The PDK used here is ASAP7 with modified .lib files: the timing, capacitance and power values were changed, while the .lef, .gds and wire RC files are unchanged. All results below are for the modified .lib, and differ from what the original PDK gives.

File: src/rtl/mem_arbiter.sv
// Two-requester arbiter sharing one byte-addressed memory between instruction fetch and load/store.
// Optional macro MEM_ARB_RR_EN selects round-robin arbitration; default is fixed data-port priority.
module mem_arbiter #(
    parameter int unsigned MEM_BYTES = 1376
) (
    input  logic        clk,
    input  logic        rst_n,
    input  logic        if_req,
    input  logic [31:0] if_addr,
    output logic        if_gnt,
    output logic        if_rvalid,
    output logic [31:0] if_rdata,
    output logic        if_err,
    input  logic        d_req,
    input  logic        d_we,
    input  logic [31:0] d_addr,
    input  logic [31:0] d_wdata,
    output logic        d_gnt,
    output logic        d_rvalid,
    output logic [31:0] d_rdata,
    output logic        d_err,
    output logic [31:0] mem_raddr,
    output logic [31:0] mem_waddr,
    output logic [31:0] mem_in,
    output logic        mem_memwr,
    input  logic [31:0] mem_out
);

    typedef enum logic [1:0] {
        OWN_NONE = 2'd0,
        OWN_IF   = 2'd1,
        OWN_D    = 2'd2
    } owner_t;

    owner_t owner;
    logic   is_store;
    logic   err;
    logic   if_ok;
    logic   d_ok;
    logic   if_sel;
    logic   d_sel;

    // 33-bit sum keeps addresses near 2^32 from wrapping back into range.
    function automatic logic in_range(input logic [31:0] addr);
        logic [32:0] last_byte;
        last_byte = {1'b0, addr} + 33'd3;
        return last_byte < 33'(MEM_BYTES);
    endfunction

    assign if_ok = in_range(if_addr);
    assign d_ok  = in_range(d_addr);

`ifdef MEM_ARB_RR_EN
    logic last;  // winner of the last contended cycle: 0 = IF, 1 = D

    assign d_sel  = d_req & (~if_req | ~last);
    assign if_sel = if_req & ~d_sel;
`else
    assign d_sel  = d_req;
    assign if_sel = if_req & ~d_req;
`endif

    assign d_gnt     = rst_n & d_sel;
    assign if_gnt    = rst_n & if_sel;

    assign mem_raddr = d_sel ? d_addr : if_addr;
    assign mem_waddr = d_addr;
    assign mem_in    = d_wdata;
    assign mem_memwr = d_gnt & d_we & d_ok;

    // Response tag: captures who owns next cycle's mem_out.
    always_ff @(posedge clk or negedge rst_n) begin
        if (!rst_n) begin
            owner    <= OWN_NONE;
            is_store <= 1'b0;
            err      <= 1'b0;
`ifdef MEM_ARB_RR_EN
            last     <= 1'b0;
`endif
        end else begin
            if (d_gnt) begin
                owner    <= OWN_D;
                is_store <= d_we;
                err      <= ~d_ok;
            end else if (if_gnt) begin
                owner    <= OWN_IF;
                is_store <= 1'b0;
                err      <= ~if_ok;
            end else begin
                owner    <= OWN_NONE;
                is_store <= 1'b0;
                err      <= 1'b0;
            end
`ifdef MEM_ARB_RR_EN
            if (if_req && d_req) begin
                last <= d_sel;
            end
`endif
        end
    end

    assign if_rvalid = (owner == OWN_IF);
    assign if_err    = if_rvalid & err;
    assign if_rdata  = (if_rvalid && !err) ? mem_out : 32'h0;

    assign d_rvalid  = (owner == OWN_D);
    assign d_err     = d_rvalid & err;
    assign d_rdata   = (d_rvalid && !err && !is_store) ? mem_out : 32'h0;

endmodule

File: config.mk
export PLATFORM = asap7
export DESIGN_NAME = mem_arbiter
export DESIGN_NICKNAME = d
export VERILOG_FILES = /design/src/rtl/mem_arbiter.sv
export SDC_FILE = /design/constraint.sdc
export NUM_CORES = 1
export LEC_CHECK = 0
export ABC_CLOCK_PERIOD_IN_PS = 220
export BC_NLDM_LIB_FILES = /design/modified/asap7sc7p5t_AO_RVT_FF_nldm_211120.lib /design/modified/asap7sc7p5t_INVBUF_RVT_FF_nldm_220122.lib /design/modified/asap7sc7p5t_OA_RVT_FF_nldm_211120.lib /design/modified/asap7sc7p5t_SIMPLE_RVT_FF_nldm_211120.lib /design/modified/asap7sc7p5t_SEQ_RVT_FF_nldm_220123.lib
export BUFFER_PORTS_ARGS = -buffer_cell BUFx2_ASAP7_75t_R
export CORE_AREA = 0.8 0.8 9.3 12.8
export CORNER = BC
export CTS_BUF_LIST = BUFx8_ASAP7_75t_R
export DETAILED_ROUTE_END_ITERATION = 16
export DIE_AREA = 0 0 10.1 13.6
export GPL_ROUTABILITY_DRIVEN = 1
export GPL_TIMING_DRIVEN = 0
export PLACE_DENSITY = 0.82
export SETUP_SLACK_MARGIN = 50.0
export SLEW_MARGIN = 20
export SYNTH_ARGS = -nofsm -noshare
export SYNTH_HDL_FRONTEND = slang
export SYNTH_SLANG_ARGS = --single-unit
File: constraint.sdc
# times in ps, capacitances in fF
create_clock -name clk -period 220 [get_ports clk]
set_input_delay 0 -clock clk [delete_from_list [all_inputs] [get_ports clk]]
set_output_delay 0 -clock clk [all_outputs]
set_load 1 [all_outputs]
File: asap7_excerpts/config.mk
# Some lines of asap7/config.mk
# A value set with ?= is a default, which the design's own settings replace.
export DONT_USE_CELLS          = *x1p*_ASAP7* *xp*_ASAP7*
export DONT_USE_CELLS          += SDF* ICG*
export MIN_ROUTING_LAYER       ?= M2
export MIN_CLK_ROUTING_LAYER   ?= M4
export MAX_ROUTING_LAYER       ?= M7
File: asap7_excerpts/tech.lef
# Some lines of asap7/lef/asap7_tech_1x_201209.lef
LAYER M2
  TYPE ROUTING ;
  DIRECTION HORIZONTAL ;
  WIDTH 0.018 ;
  PITCH 0.045 0.036 ;
END M2
LAYER M3
  TYPE ROUTING ;
  DIRECTION VERTICAL ;
  PITCH 0.036 ;
  WIDTH 0.018 ;
END M3
LAYER M4
  TYPE ROUTING ;
  DIRECTION HORIZONTAL ;
  PITCH 0.048 ;
  WIDTH 0.024 ;
END M4
LAYER M5
  TYPE ROUTING ;
  DIRECTION VERTICAL ;
  PITCH 0.048 ;
  WIDTH 0.024 ;
END M5
LAYER M6
  TYPE ROUTING ;
  DIRECTION HORIZONTAL ;
  PITCH 0.064 ;
  WIDTH 0.032 ;
END M6
LAYER M7
  TYPE ROUTING ;
  DIRECTION VERTICAL ;
  PITCH 0.064 ;
  WIDTH 0.032 ;
  TYPE ROUTING ;
  DIRECTION VERTICAL ;
END M7
# Some lines of asap7/lef/asap7sc7p5t_28_R_1x_220121a.lef
SITE asap7sc7p5t
  CLASS CORE ;
  SIZE 0.054 BY 0.270 ;
END asap7sc7p5t
File: asap7_excerpts/setRC.tcl
# Some lines of asap7/setRC.tcl
# Resistance in kohm and capacitance in fF, per um of wire. Final timing uses extracted values instead.
set_layer_rc -layer M2 -resistance 4.62311E-02 -capacitance 1.84542E-01
set_layer_rc -layer M3 -resistance 3.63251E-02 -capacitance 1.53955E-01
set_layer_rc -layer M4 -resistance 2.03083E-02 -capacitance 1.89434E-01
set_layer_rc -layer M5 -resistance 1.93005E-02 -capacitance 1.71593E-01
set_layer_rc -layer M6 -resistance 1.18619E-02 -capacitance 1.76146E-01
set_layer_rc -layer M7 -resistance 1.25311E-02 -capacitance 1.47030E-01
set_wire_rc -signal -resistance 3.23151E-02 -capacitance 1.73323E-01
set_wire_rc -clock -resistance 5.13971E-02 -capacitance 1.44549E-01
File: asap7_excerpts/modified/cells.lib
/* modified .lib (not the original values) */
/* An excerpt, not the whole library; the values are the modified ones that the flow read. It holds,
   for a selection of cell families, the type with the most instances after synthesis. Some cells of
   the worst setup path after synthesis are included. Some of that path's arcs have their delay
   table, with only the index points near the path's slews and loads. Of an arc's conditions, only
   those that set its delay on the path are kept. The other tables are samples, cut to their first
   index points. Units and nominal conditions, the same in each file, are given once. Other cells,
   attributes and tables are omitted. */
/* /design/modified/asap7sc7p5t_AO_RVT_FF_nldm_211120.lib (modified) */
library (asap7sc7p5t_AO_RVT_FF_nldm_211120) {
  delay_model : table_lookup;
  capacitive_load_unit (1,ff);
  leakage_power_unit : "1pW";
  time_unit : "1ps";
  voltage_unit : "1V";
  nom_voltage : 0.77;
  lu_table_template (delay_template_7x7_x1) {
    variable_1 : input_net_transition;
    variable_2 : total_output_net_capacitance;
  }
  power_lut_template (power_template_7x7_x1) {
    variable_1 : input_transition_time;
    variable_2 : total_output_net_capacitance;
  }
  cell (AO21x1_ASAP7_75t_R) {
    area : 0.08748;
    leakage_power () {
      value : 191.915;
    }
    pin (Y) {
      direction : output;
      function : "(A1 * A2) + (B)";
      internal_power () {
        related_pin : "B";
        when : "(!A1 * !A2)";
        rise_power (power_template_7x7_x1) {
          index_1 ("5, 10, 20");
          index_2 ("0.72, 1.44");
          values ( \
            "0.0959135, 0.100426", \
            "0.0913081, 0.0950211", \
            "0.0886116, 0.0919773" \
          );
        }
      }
    }
    pin (A1) {
      direction : input;
      capacitance : 0.638608;
    }
    pin (A2) {
      direction : input;
      capacitance : 0.653198;
    }
    pin (B) {
      direction : input;
      capacitance : 0.653497;
    }
  }
  cell (AO32x2_ASAP7_75t_R) {
    area : 0.13122;
    pin (Y) {
      direction : output;
      function : "(A1 * A2 * A3) + (B1 * B2)";
      timing () {
        related_pin : "A3";
        timing_sense : positive_unate;
        timing_type : combinational;
        when : "(A1 * A2 * B1 * !B2)";
        cell_fall (delay_template_7x7_x1) {
          index_1 ("10, 20");
          index_2 ("1.44, 2.88, 5.76");
          values ( \
            "33.8778, 37.3869, 43.0004", \
            "36.8216, 40.3317, 45.956" \
          );
        }
      }
    }
    pin (A1) {
      direction : input;
      capacitance : 0.57878;
    }
    pin (A2) {
      direction : input;
      capacitance : 0.48363;
    }
    pin (A3) {
      direction : input;
      capacitance : 0.532731;
    }
    pin (B1) {
      direction : input;
      capacitance : 0.50198;
    }
    pin (B2) {
      direction : input;
      capacitance : 0.45694;
    }
  }
}
/* /design/modified/asap7sc7p5t_INVBUF_RVT_FF_nldm_220122.lib (modified) */
library (asap7sc7p5t_INVBUF_RVT_FF_nldm_211120) {
  lu_table_template (delay_template_7x7_x1) {
    variable_1 : input_net_transition;
    variable_2 : total_output_net_capacitance;
  }
  power_lut_template (power_template_7x7_x1) {
    variable_1 : input_transition_time;
    variable_2 : total_output_net_capacitance;
  }
  cell (BUFx2_ASAP7_75t_R) {
    area : 0.0729;
    leakage_power () {
      value : 132.207;
    }
    pin (Y) {
      direction : output;
      function : "A";
      internal_power () {
        related_pin : "A";
        rise_power (power_template_7x7_x1) {
          index_1 ("5, 10");
          index_2 ("1.44, 2.88");
          values ( \
            "0.301911, 0.315689", \
            "0.292874, 0.304871" \
          );
        }
      }
    }
    pin (A) {
      direction : input;
      capacitance : 0.536649;
    }
  }
  cell (BUFx3_ASAP7_75t_R) {
    area : 0.08748;
    pin (Y) {
      direction : output;
      function : "A";
      timing () {
        related_pin : "A";
        timing_sense : positive_unate;
        timing_type : combinational;
        cell_rise (delay_template_7x7_x1) {
          index_1 ("5, 10");
          index_2 ("5.76, 11.52, 23.04");
          values ( \
            "18.1087, 24.0612, 35.5777", \
            "19.7841, 25.7281, 37.2462" \
          );
        }
      }
    }
    pin (A) {
      direction : input;
      capacitance : 0.644967;
    }
  }
  cell (INVx1_ASAP7_75t_R) {
    area : 0.04374;
    leakage_power () {
      value : 43.3795;
    }
    pin (Y) {
      direction : output;
      function : "!A";
      timing () {
        related_pin : "A";
        timing_sense : negative_unate;
        timing_type : combinational;
        cell_rise (delay_template_7x7_x1) {
          index_1 ("5, 10, 20");
          index_2 ("0.72, 1.44, 2.88");
          values ( \
            "6.38359, 8.81087, 13.5639", \
            "8.20021, 10.8778, 15.6094", \
            "10.7711, 14.3277, 19.9321" \
          );
        }
      }
    }
    pin (A) {
      direction : input;
      capacitance : 0.74525;
    }
  }
}
/* /design/modified/asap7sc7p5t_OA_RVT_FF_nldm_211120.lib (modified) */
library (asap7sc7p5t_OA_RVT_FF_nldm_211120) {
  lu_table_template (delay_template_7x7_x1) {
    variable_1 : input_net_transition;
    variable_2 : total_output_net_capacitance;
  }
  cell (OA21x2_ASAP7_75t_R) {
    area : 0.10206;
    leakage_power () {
      value : 166.934;
    }
    pin (Y) {
      direction : output;
      function : "(A1 * B) + (A2 * B)";
      timing () {
        related_pin : "A1";
        timing_sense : positive_unate;
        timing_type : combinational;
        cell_rise (delay_template_7x7_x1) {
          index_1 ("5, 10, 20");
          index_2 ("1.44, 2.88, 5.76");
          values ( \
            "15.3067, 17.7833, 22.0255", \
            "16.737, 19.2141, 23.453", \
            "19.4792, 21.9308, 26.1611" \
          );
        }
      }
    }
    pin (A1) {
      direction : input;
      capacitance : 0.507053;
    }
    pin (A2) {
      direction : input;
      capacitance : 0.531762;
    }
    pin (B) {
      direction : input;
      capacitance : 0.521783;
    }
  }
}
/* /design/modified/asap7sc7p5t_SIMPLE_RVT_FF_nldm_211120.lib (modified) */
library (asap7sc7p5t_SIMPLE_RVT_FF_nldm_250407) {
  lu_table_template (delay_template_7x7) {
    variable_1 : input_net_transition;
    variable_2 : total_output_net_capacitance;
  }
  power_lut_template (power_template_7x7) {
    variable_1 : input_transition_time;
    variable_2 : total_output_net_capacitance;
  }
  cell (AND2x2_ASAP7_75t_R) {
    area : 0.08748;
    cell_leakage_power : 188.262;
    leakage_power () {
      value : 188.262;
    }
    pin (Y) {
      direction : output;
      function : "(A * B)";
      internal_power () {
        related_pin : "B";
        rise_power (power_template_7x7) {
          index_1 ("5, 10, 20");
          index_2 ("1.44, 2.88, 5.76");
          values ( \
            "0.461979, 0.477406, 0.492255", \
            "0.454994, 0.468478, 0.48483", \
            "0.446202, 0.454543, 0.472058" \
          );
        }
      }
    }
    pin (A) {
      direction : input;
      capacitance : 0.497664;
    }
    pin (B) {
      direction : input;
      capacitance : 0.50777;
    }
  }
  cell (AND3x2_ASAP7_75t_R) {
    area : 0.10206;
    pin (Y) {
      direction : output;
      function : "(A * B * C)";
      timing () {
        related_pin : "A";
        timing_sense : positive_unate;
        timing_type : combinational;
        cell_rise (delay_template_7x7) {
          index_1 ("10, 20");
          index_2 ("2.88, 5.76");
          values ( \
            "23.2918, 28.0026", \
            "25.9727, 30.6752" \
          );
        }
      }
    }
    pin (A) {
      direction : input;
      capacitance : 0.575631;
    }
    pin (B) {
      direction : input;
      capacitance : 0.538855;
    }
    pin (C) {
      direction : input;
      capacitance : 0.568056;
    }
  }
  cell (AND4x1_ASAP7_75t_R) {
    area : 0.10206;
    pin (Y) {
      direction : output;
      function : "(A * B * C * D)";
      timing () {
        related_pin : "D";
        timing_sense : positive_unate;
        timing_type : combinational;
        cell_rise (delay_template_7x7) {
          index_1 ("5, 10");
          index_2 ("1.44, 2.88");
          values ( \
            "23.695, 28.3918", \
            "24.2713, 28.9623" \
          );
        }
      }
    }
    pin (A) {
      direction : input;
      capacitance : 0.578679;
    }
    pin (B) {
      direction : input;
      capacitance : 0.540196;
    }
    pin (C) {
      direction : input;
      capacitance : 0.538658;
    }
    pin (D) {
      direction : input;
      capacitance : 0.554449;
    }
  }
  cell (NAND2x1_ASAP7_75t_R) {
    area : 0.08748;
    cell_leakage_power : 130.711;
    leakage_power () {
      value : 130.711;
    }
    pin (Y) {
      direction : output;
      function : "(!A) + (!B)";
      timing () {
        related_pin : "A";
        timing_sense : negative_unate;
        timing_type : combinational;
        cell_rise (delay_template_7x7) {
          index_1 ("5, 10, 20");
          index_2 ("0.72, 1.44");
          values ( \
            "9.69368, 12.1965", \
            "11.7425, 14.2603", \
            "15.3679, 18.3636" \
          );
        }
      }
    }
    pin (A) {
      direction : input;
      capacitance : 0.971082;
    }
    pin (B) {
      direction : input;
      capacitance : 0.972495;
    }
  }
  cell (NOR2x1_ASAP7_75t_R) {
    area : 0.08748;
    cell_leakage_power : 103.673;
    leakage_power () {
      value : 103.673;
    }
    pin (Y) {
      direction : output;
      function : "(!A * !B)";
      timing () {
        related_pin : "A";
        timing_sense : negative_unate;
        timing_type : combinational;
        cell_rise (delay_template_7x7) {
          index_1 ("5, 10, 20");
          index_2 ("0.72, 1.44, 2.88");
          values ( \
            "7.41358, 9.47765, 13.5147", \
            "8.74522, 10.8752, 14.9324", \
            "10.4608, 13.0003, 17.5085" \
          );
        }
      }
    }
    pin (A) {
      direction : input;
      capacitance : 1.12212;
    }
    pin (B) {
      direction : input;
      capacitance : 1.13732;
    }
  }
  cell (OR4x1_ASAP7_75t_R) {
    area : 0.10206;
    cell_leakage_power : 90.8258;
    leakage_power () {
      value : 90.8258;
    }
    pin (Y) {
      direction : output;
      function : "(A) + (B) + (C) + (D)";
    }
    pin (A) {
      direction : input;
      capacitance : 0.578098;
    }
    pin (B) {
      direction : input;
      capacitance : 0.540008;
    }
    pin (C) {
      direction : input;
      capacitance : 0.538854;
    }
    pin (D) {
      direction : input;
      capacitance : 0.55479;
    }
  }
  cell (OR5x1_ASAP7_75t_R) {
    area : 0.11664;
    pin (Y) {
      direction : output;
      function : "(A) + (B) + (C) + (D) + (E)";
      timing () {
        related_pin : "E";
        timing_sense : positive_unate;
        timing_type : combinational;
        cell_fall (delay_template_7x7) {
          index_1 ("5, 10, 20");
          index_2 ("0.72, 1.44, 2.88, 5.76");
          values ( \
            "25.5217, 28.0936, 32.2664, 39.1521", \
            "26.1986, 28.764, 32.9456, 39.8262", \
            "27.3766, 29.9441, 34.1199, 40.9901" \
          );
        }
      }
    }
    pin (A) {
      direction : input;
      capacitance : 0.499259;
    }
    pin (B) {
      direction : input;
      capacitance : 0.459781;
    }
    pin (C) {
      direction : input;
      capacitance : 0.458017;
    }
    pin (D) {
      direction : input;
      capacitance : 0.458374;
    }
    pin (E) {
      direction : input;
      capacitance : 0.494251;
    }
  }
  cell (TIEHIx1_ASAP7_75t_R) {
    area : 0.04374;
    cell_leakage_power : 1.1416;
    leakage_power () {
      value : 1.1416;
    }
    pin (H) {
      direction : output;
      function : "1";
    }
  }
  cell (XOR2x2_ASAP7_75t_R) {
    area : 0.16038;
    cell_leakage_power : 241.312;
    leakage_power () {
      value : 241.312;
    }
    pin (Y) {
      direction : output;
      function : "(A * !B) + (!A * B)";
      timing () {
        related_pin : "B";
        timing_sense : negative_unate;
        timing_type : combinational;
        when : "A";
        cell_fall (delay_template_7x7) {
          index_1 ("5, 10");
          index_2 ("1.44, 2.88");
          values ( \
            "14.0971, 15.6698", \
            "14.7721, 16.3458" \
          );
        }
      }
    }
    pin (A) {
      direction : input;
      capacitance : 0.806619;
    }
    pin (B) {
      direction : input;
      capacitance : 0.876209;
    }
  }
}
/* /design/modified/asap7sc7p5t_SEQ_RVT_FF_nldm_220123.lib (modified) */
library (asap7sc7p5t_SEQ_RVT_FF_nldm_220123) {
  lu_table_template (delay_template_7x7) {
    variable_1 : input_net_transition;
    variable_2 : total_output_net_capacitance;
  }
  cell (DFFASRHQNx1_ASAP7_75t_R) {
    area : 0.37908;
    leakage_power () {
      value : 276.473;
    }
    pin (QN) {
      direction : output;
      function : "IQN";
      timing () {
        related_pin : "CLK";
        timing_sense : non_unate;
        timing_type : rising_edge;
        cell_rise (delay_template_7x7) {
          index_1 ("5, 10");
          index_2 ("0.72, 1.44");
          values ( \
            "34.3578, 37.6425", \
            "35.7669, 39.0609" \
          );
        }
      }
    }
    pin (CLK) {
      direction : input;
      capacitance : 0.513215;
    }
    pin (D) {
      direction : input;
      capacitance : 0.635898;
    }
    pin (RESETN) {
      direction : input;
      capacitance : 0.818967;
    }
    pin (SETN) {
      direction : input;
      capacitance : 1.18775;
    }
    ff (IQN,IQNN) {
      clear : "!SETN";
      clocked_on : "CLK";
      next_state : "!D";
      preset : "!RESETN";
    }
  }
}
The following results are with the modified .lib, not the original.
* The excerpt's cells in the synthesized netlist *
cells by type
  cell                           number  area (µm²)
  AND2x2                         107     9.360
  BUFx2                          80      5.832
  AO21x1                         38      3.324
  AND4x1                         29      2.960
  XOR2x2                         18      2.887
  INVx1                          16      0.700
  OA21x2                         7       0.714
  NAND2x1                        7       0.612
  OR4x1                          6       0.612
  DFFASRHQNx1                    4       1.516
  NOR2x1                         4       0.350
  OR5x1                          3       0.350
  AO32x2                         1       0.131
  AND3x2                         1       0.102
  BUFx3                          1       0.087
  TIEHIx1                        1       0.044
  types not in the excerpt (16)  72      8.077
  all cells                      395     37.660

* Slew, load and delay along the worst setup path after synthesis *
No wires, ideal clock.

launch
  path kind = input to register
  arrival at the input port = 0.0 ps

arc by arc
  cell    timing arc  edge in and out  slew at the input (ps)  load capacitance (fF)  arc delay (ps)  output arrival (ps)
  AND4x1  D->Y        rise->rise       0.0                     1.59                   23.6            23.6
  AND3x1  B->Y        rise->rise       15.1                    0.64                   17.8            41.4
  BUFx3   A->Y        rise->rise       8.5                     6.30                   19.8            61.3
  AND3x2  A->Y        rise->rise       17.6                    3.72                   26.7            88.0
  AND3x1  C->Y        rise->rise       16.7                    0.88                   18.6            106.6
  XOR2x2  B->Y        rise->fall       9.8                     0.49                   13.7            120.3
  OR5x1   E->Y        fall->fall       4.5                     0.49                   24.7            145.0
  OR5x1   E->Y        fall->fall       8.2                     1.66                   29.2            174.1
  AO32x2  A3->Y       fall->fall       13.3                    0.63                   32.9            207.0

at the end point
  data arrival time = 207.0 ps
  required time = 214.2 ps
  setup slack = 7.2 ps

The following results are with the modified .lib, not the original.
==> reports/qor.yml <==
placement:
  dp_hpwl_um: 1290
  place_congestion: 0.596
  placed_area_um2: 59.7
  dp.cells: 749
  dp_slack_ps: -10.3
  io_buffers: 263
detailed_routing:
  drtIter0Drc: 88
  route.vias.total: 4946
  viasPerCell: 6.36
  wl_per_cell_um: 2.06
  dr.pass1.iters: 4
  routed_wirelength_um: 1600
  drtAntennaViolNets: 0
  drc_errors: 0
worst_setup_path:
  cp.required_ps: 220
  worst-setup-path-type: "input pin to primary output"
  start_kind: "input pin"
  path_max_fanout: 7
  crit_chain: "BUFx2 > OA211x2 > AND3x1 > BUFx6f > AND3x4 > BUFx6f > NAND2x2 > AND2x2 > OR3x1 > OR5x1 > NOR2x1 > BUFx3"
  cp_slowest_stage_delay_ps: 31
  arrival_ps: 210
  cp-end-kind: "primary output"
  crit_top_cell: "BUFx6f"
  cp_slowest_cell: "OR5x1"
synth:
  synth_top_cell_by_area: "AND2x2"
  syn_inst: 395
  synth_adder_area_share: 0
  ys_seq_area_frac: 0.0403
  synthTopCellsByArea: "AND2x2 (25%), BUFx2 (15%), AO21x1 (8.8%), AND4x1 (7.9%), XOR2x2 (7.7%)"
  synth_comb_area_leader: "simple AND/OR/NAND/NOR gates"
  ys_types: 32
  ys_ff_latch: 4
  yosys.area.top_type_share: 0.249
  ys_warn_count: 1
  syn-cell-area_um2: 37.7
  synth.avg_cell_area_um2: 0.0953
  synth_compound_area_frac: 0.154
  synth_xor_area_frac: 0.106
  synthSimpleGateAreaFrac: 0.518
finish:
  mostFrequentLayoutCells: "BUFx2 (297), AND2x2 (75), BUFx6f (51)"
  final_cell_area_um2: 68.8
  diodes: 0
  final_layout_size_suffix_gt1_frac: 0.770
  final_common_cell: "BUFx2"
  area_growth_pct: 82.8
  final_cells: 778
  fin_nets: 825
timing:
  max_slew.worst_pin.slew_ps: 55.4
  setup_viol: 0
  slew_violations: 0
  hold_violations: 0
  min_period_ps: 210
  max_freq_mhz: 4760
  setup_slack_ps: 9.91
  rsz0062_at_grt: "yes"
  slew_headroom: 0.827
  post-route-period-util: 0.955
outcome:
  status: "completed"
power:
  power_frac_seq: 0.042
  power_leakage_nw: 89.7
  irDropWorstVdd_v: 0.00224
  pwr-share-clk: 0.208
  p_comb_frac: 0.751
  switching_power_mw: 0.135
  powerDensity_nw_per_um2: 6630
  p_int_mw: 0.321
  swShare: 0.296
clock_tree:
  clock-sinks: 4
  cts_tree: "done"
  clk_pin_slew_ps: 7
  cts_root_buf: "BUFx8"
  clockBufferDepth: 2
  htreeDepth: 1
  cts_buffers: 3
global_routing:
  grt_pass1_vias: 4877
  grt_pass1_wl_um: 2310
  grt_max_degree: 11
  grt_use_total: 0.131
  grt-ovfl-total: 0
die:
  rows: 44
  die-height_um: 13.6
  io_pins: 300
  start_util: 0.374
  die_x_um: 10.1
  core_area_um2: 101
  die_area_um2: 137
flow_run:
  cap_violations: 0
min_path:
  hp-class: "input pin to register"
critical path, delay by kind of cell:
kind | cells | cell delay (ps)
buf+inv | 4 | 61
compound gates | 1 | 23
simple gates | 7 | 122
cells by family (layout without fill, tap and decap cells):
group | Yosys count | count (layout)
DFF | 4 | 4
AOI/OAI and AO/OA | 59 | 59
xor gates and xnor gates | 25 | 25
buffers and inverters | 98 | 390
and+or+nand+nor | 208 | 208
other | 1 | 4
through the flow:
step                      utilization  power, mW  TNS, ps  hold WS, ps
after floorplan                     -      0.152        0        -15.7
after global placement          0.593      0.307    -9.64         6.14
after detailed placement        0.593      0.310    -10.3         7.21
after CTS                       0.662      0.447        0         3.53
after global routing            0.684      0.470        0         5.17
final                           0.684      0.456        0         4.24
flip-flops by register name, indices dropped and copies added (netlist names):
signal,flops
is_store,1
owner,2
err,1
power by group through the flow:
stage                     Combinational, mW  Clock [mW]  Sequential, mW
after floorplan                       0.133           0          0.0190
after global placement                0.288           0          0.0190
after detailed placement              0.291           0          0.0191
after CTS                             0.333      0.0954          0.0189
after global routing                  0.354      0.0974          0.0191
final                                 0.343      0.0948          0.0190
final timing paths:
check	start	endpoint	slack (ps)	cells after the start
max in group asynchronous	rst_n	err	202	4
worst min-delay path	d_we	is_store	4	4
worst max-delay path	d_addr[0]	mem_memwr	10	12
min in group asynchronous	rst_n	owner[1]	7	4
layout make-up:
type | count | area, µm²
fillers | 477 | 31.9
multi-input cells | 292 | 31.8
repair buffers | 289 | 25.0
plain buffers | 82 | 6.56
well taps | 88 | 2.57
flip-flops and latches | 4 | 1.52
inverters | 16 | 0.714
clock buffers | 3 | 0.525
tie cells | 4 | 0.175
timing repair:
item	in CTS	in global routing
gates resized for setup	140	29
cloned	3	0
hold buffers	7	0
setup buffers	7	9
pin swaps	31	26
hold endpoints to repair	8	0
setup endpoints to repair	62	62
layer usage:
metal,GRT usage,wire length (µm),share of wire,up-vias
M3,0.280,757,0.47,491
M2,0.240,470,0.29,2452
M1,-,-,-,1883
M5,0.0410,91,0.057,2
M7,0,0,0,-
M4,0.0744,280,0.18,118
M6,0,0,0,0
synth_stat cells:
cell type    number
AND2x2          107
AND3x1           29
AND3x2            1
AND4x1           29
AND4x2            4
AND5x1            5
AO21x1           38
AO21x2            1
AO32x1            1
AO32x2            1
AOI211x1          2
AOI21x1           3
BUFx2            80
BUFx3             1
BUFx6f            1
DFFASRHQNx1       4
INVx1            16
NAND2x1           7
NAND3x1           4
NOR2x1            4
NOR3x1            2
OA211x2           2
OA21x2            7
OAI21x1           3
OAI22x1           1
OR2x2             1
OR3x1             6
OR4x1             6
OR5x1             3
TIEHIx1           1
XNOR2x2           7
XOR2x2           18
(Power assumes the default switching activity.)
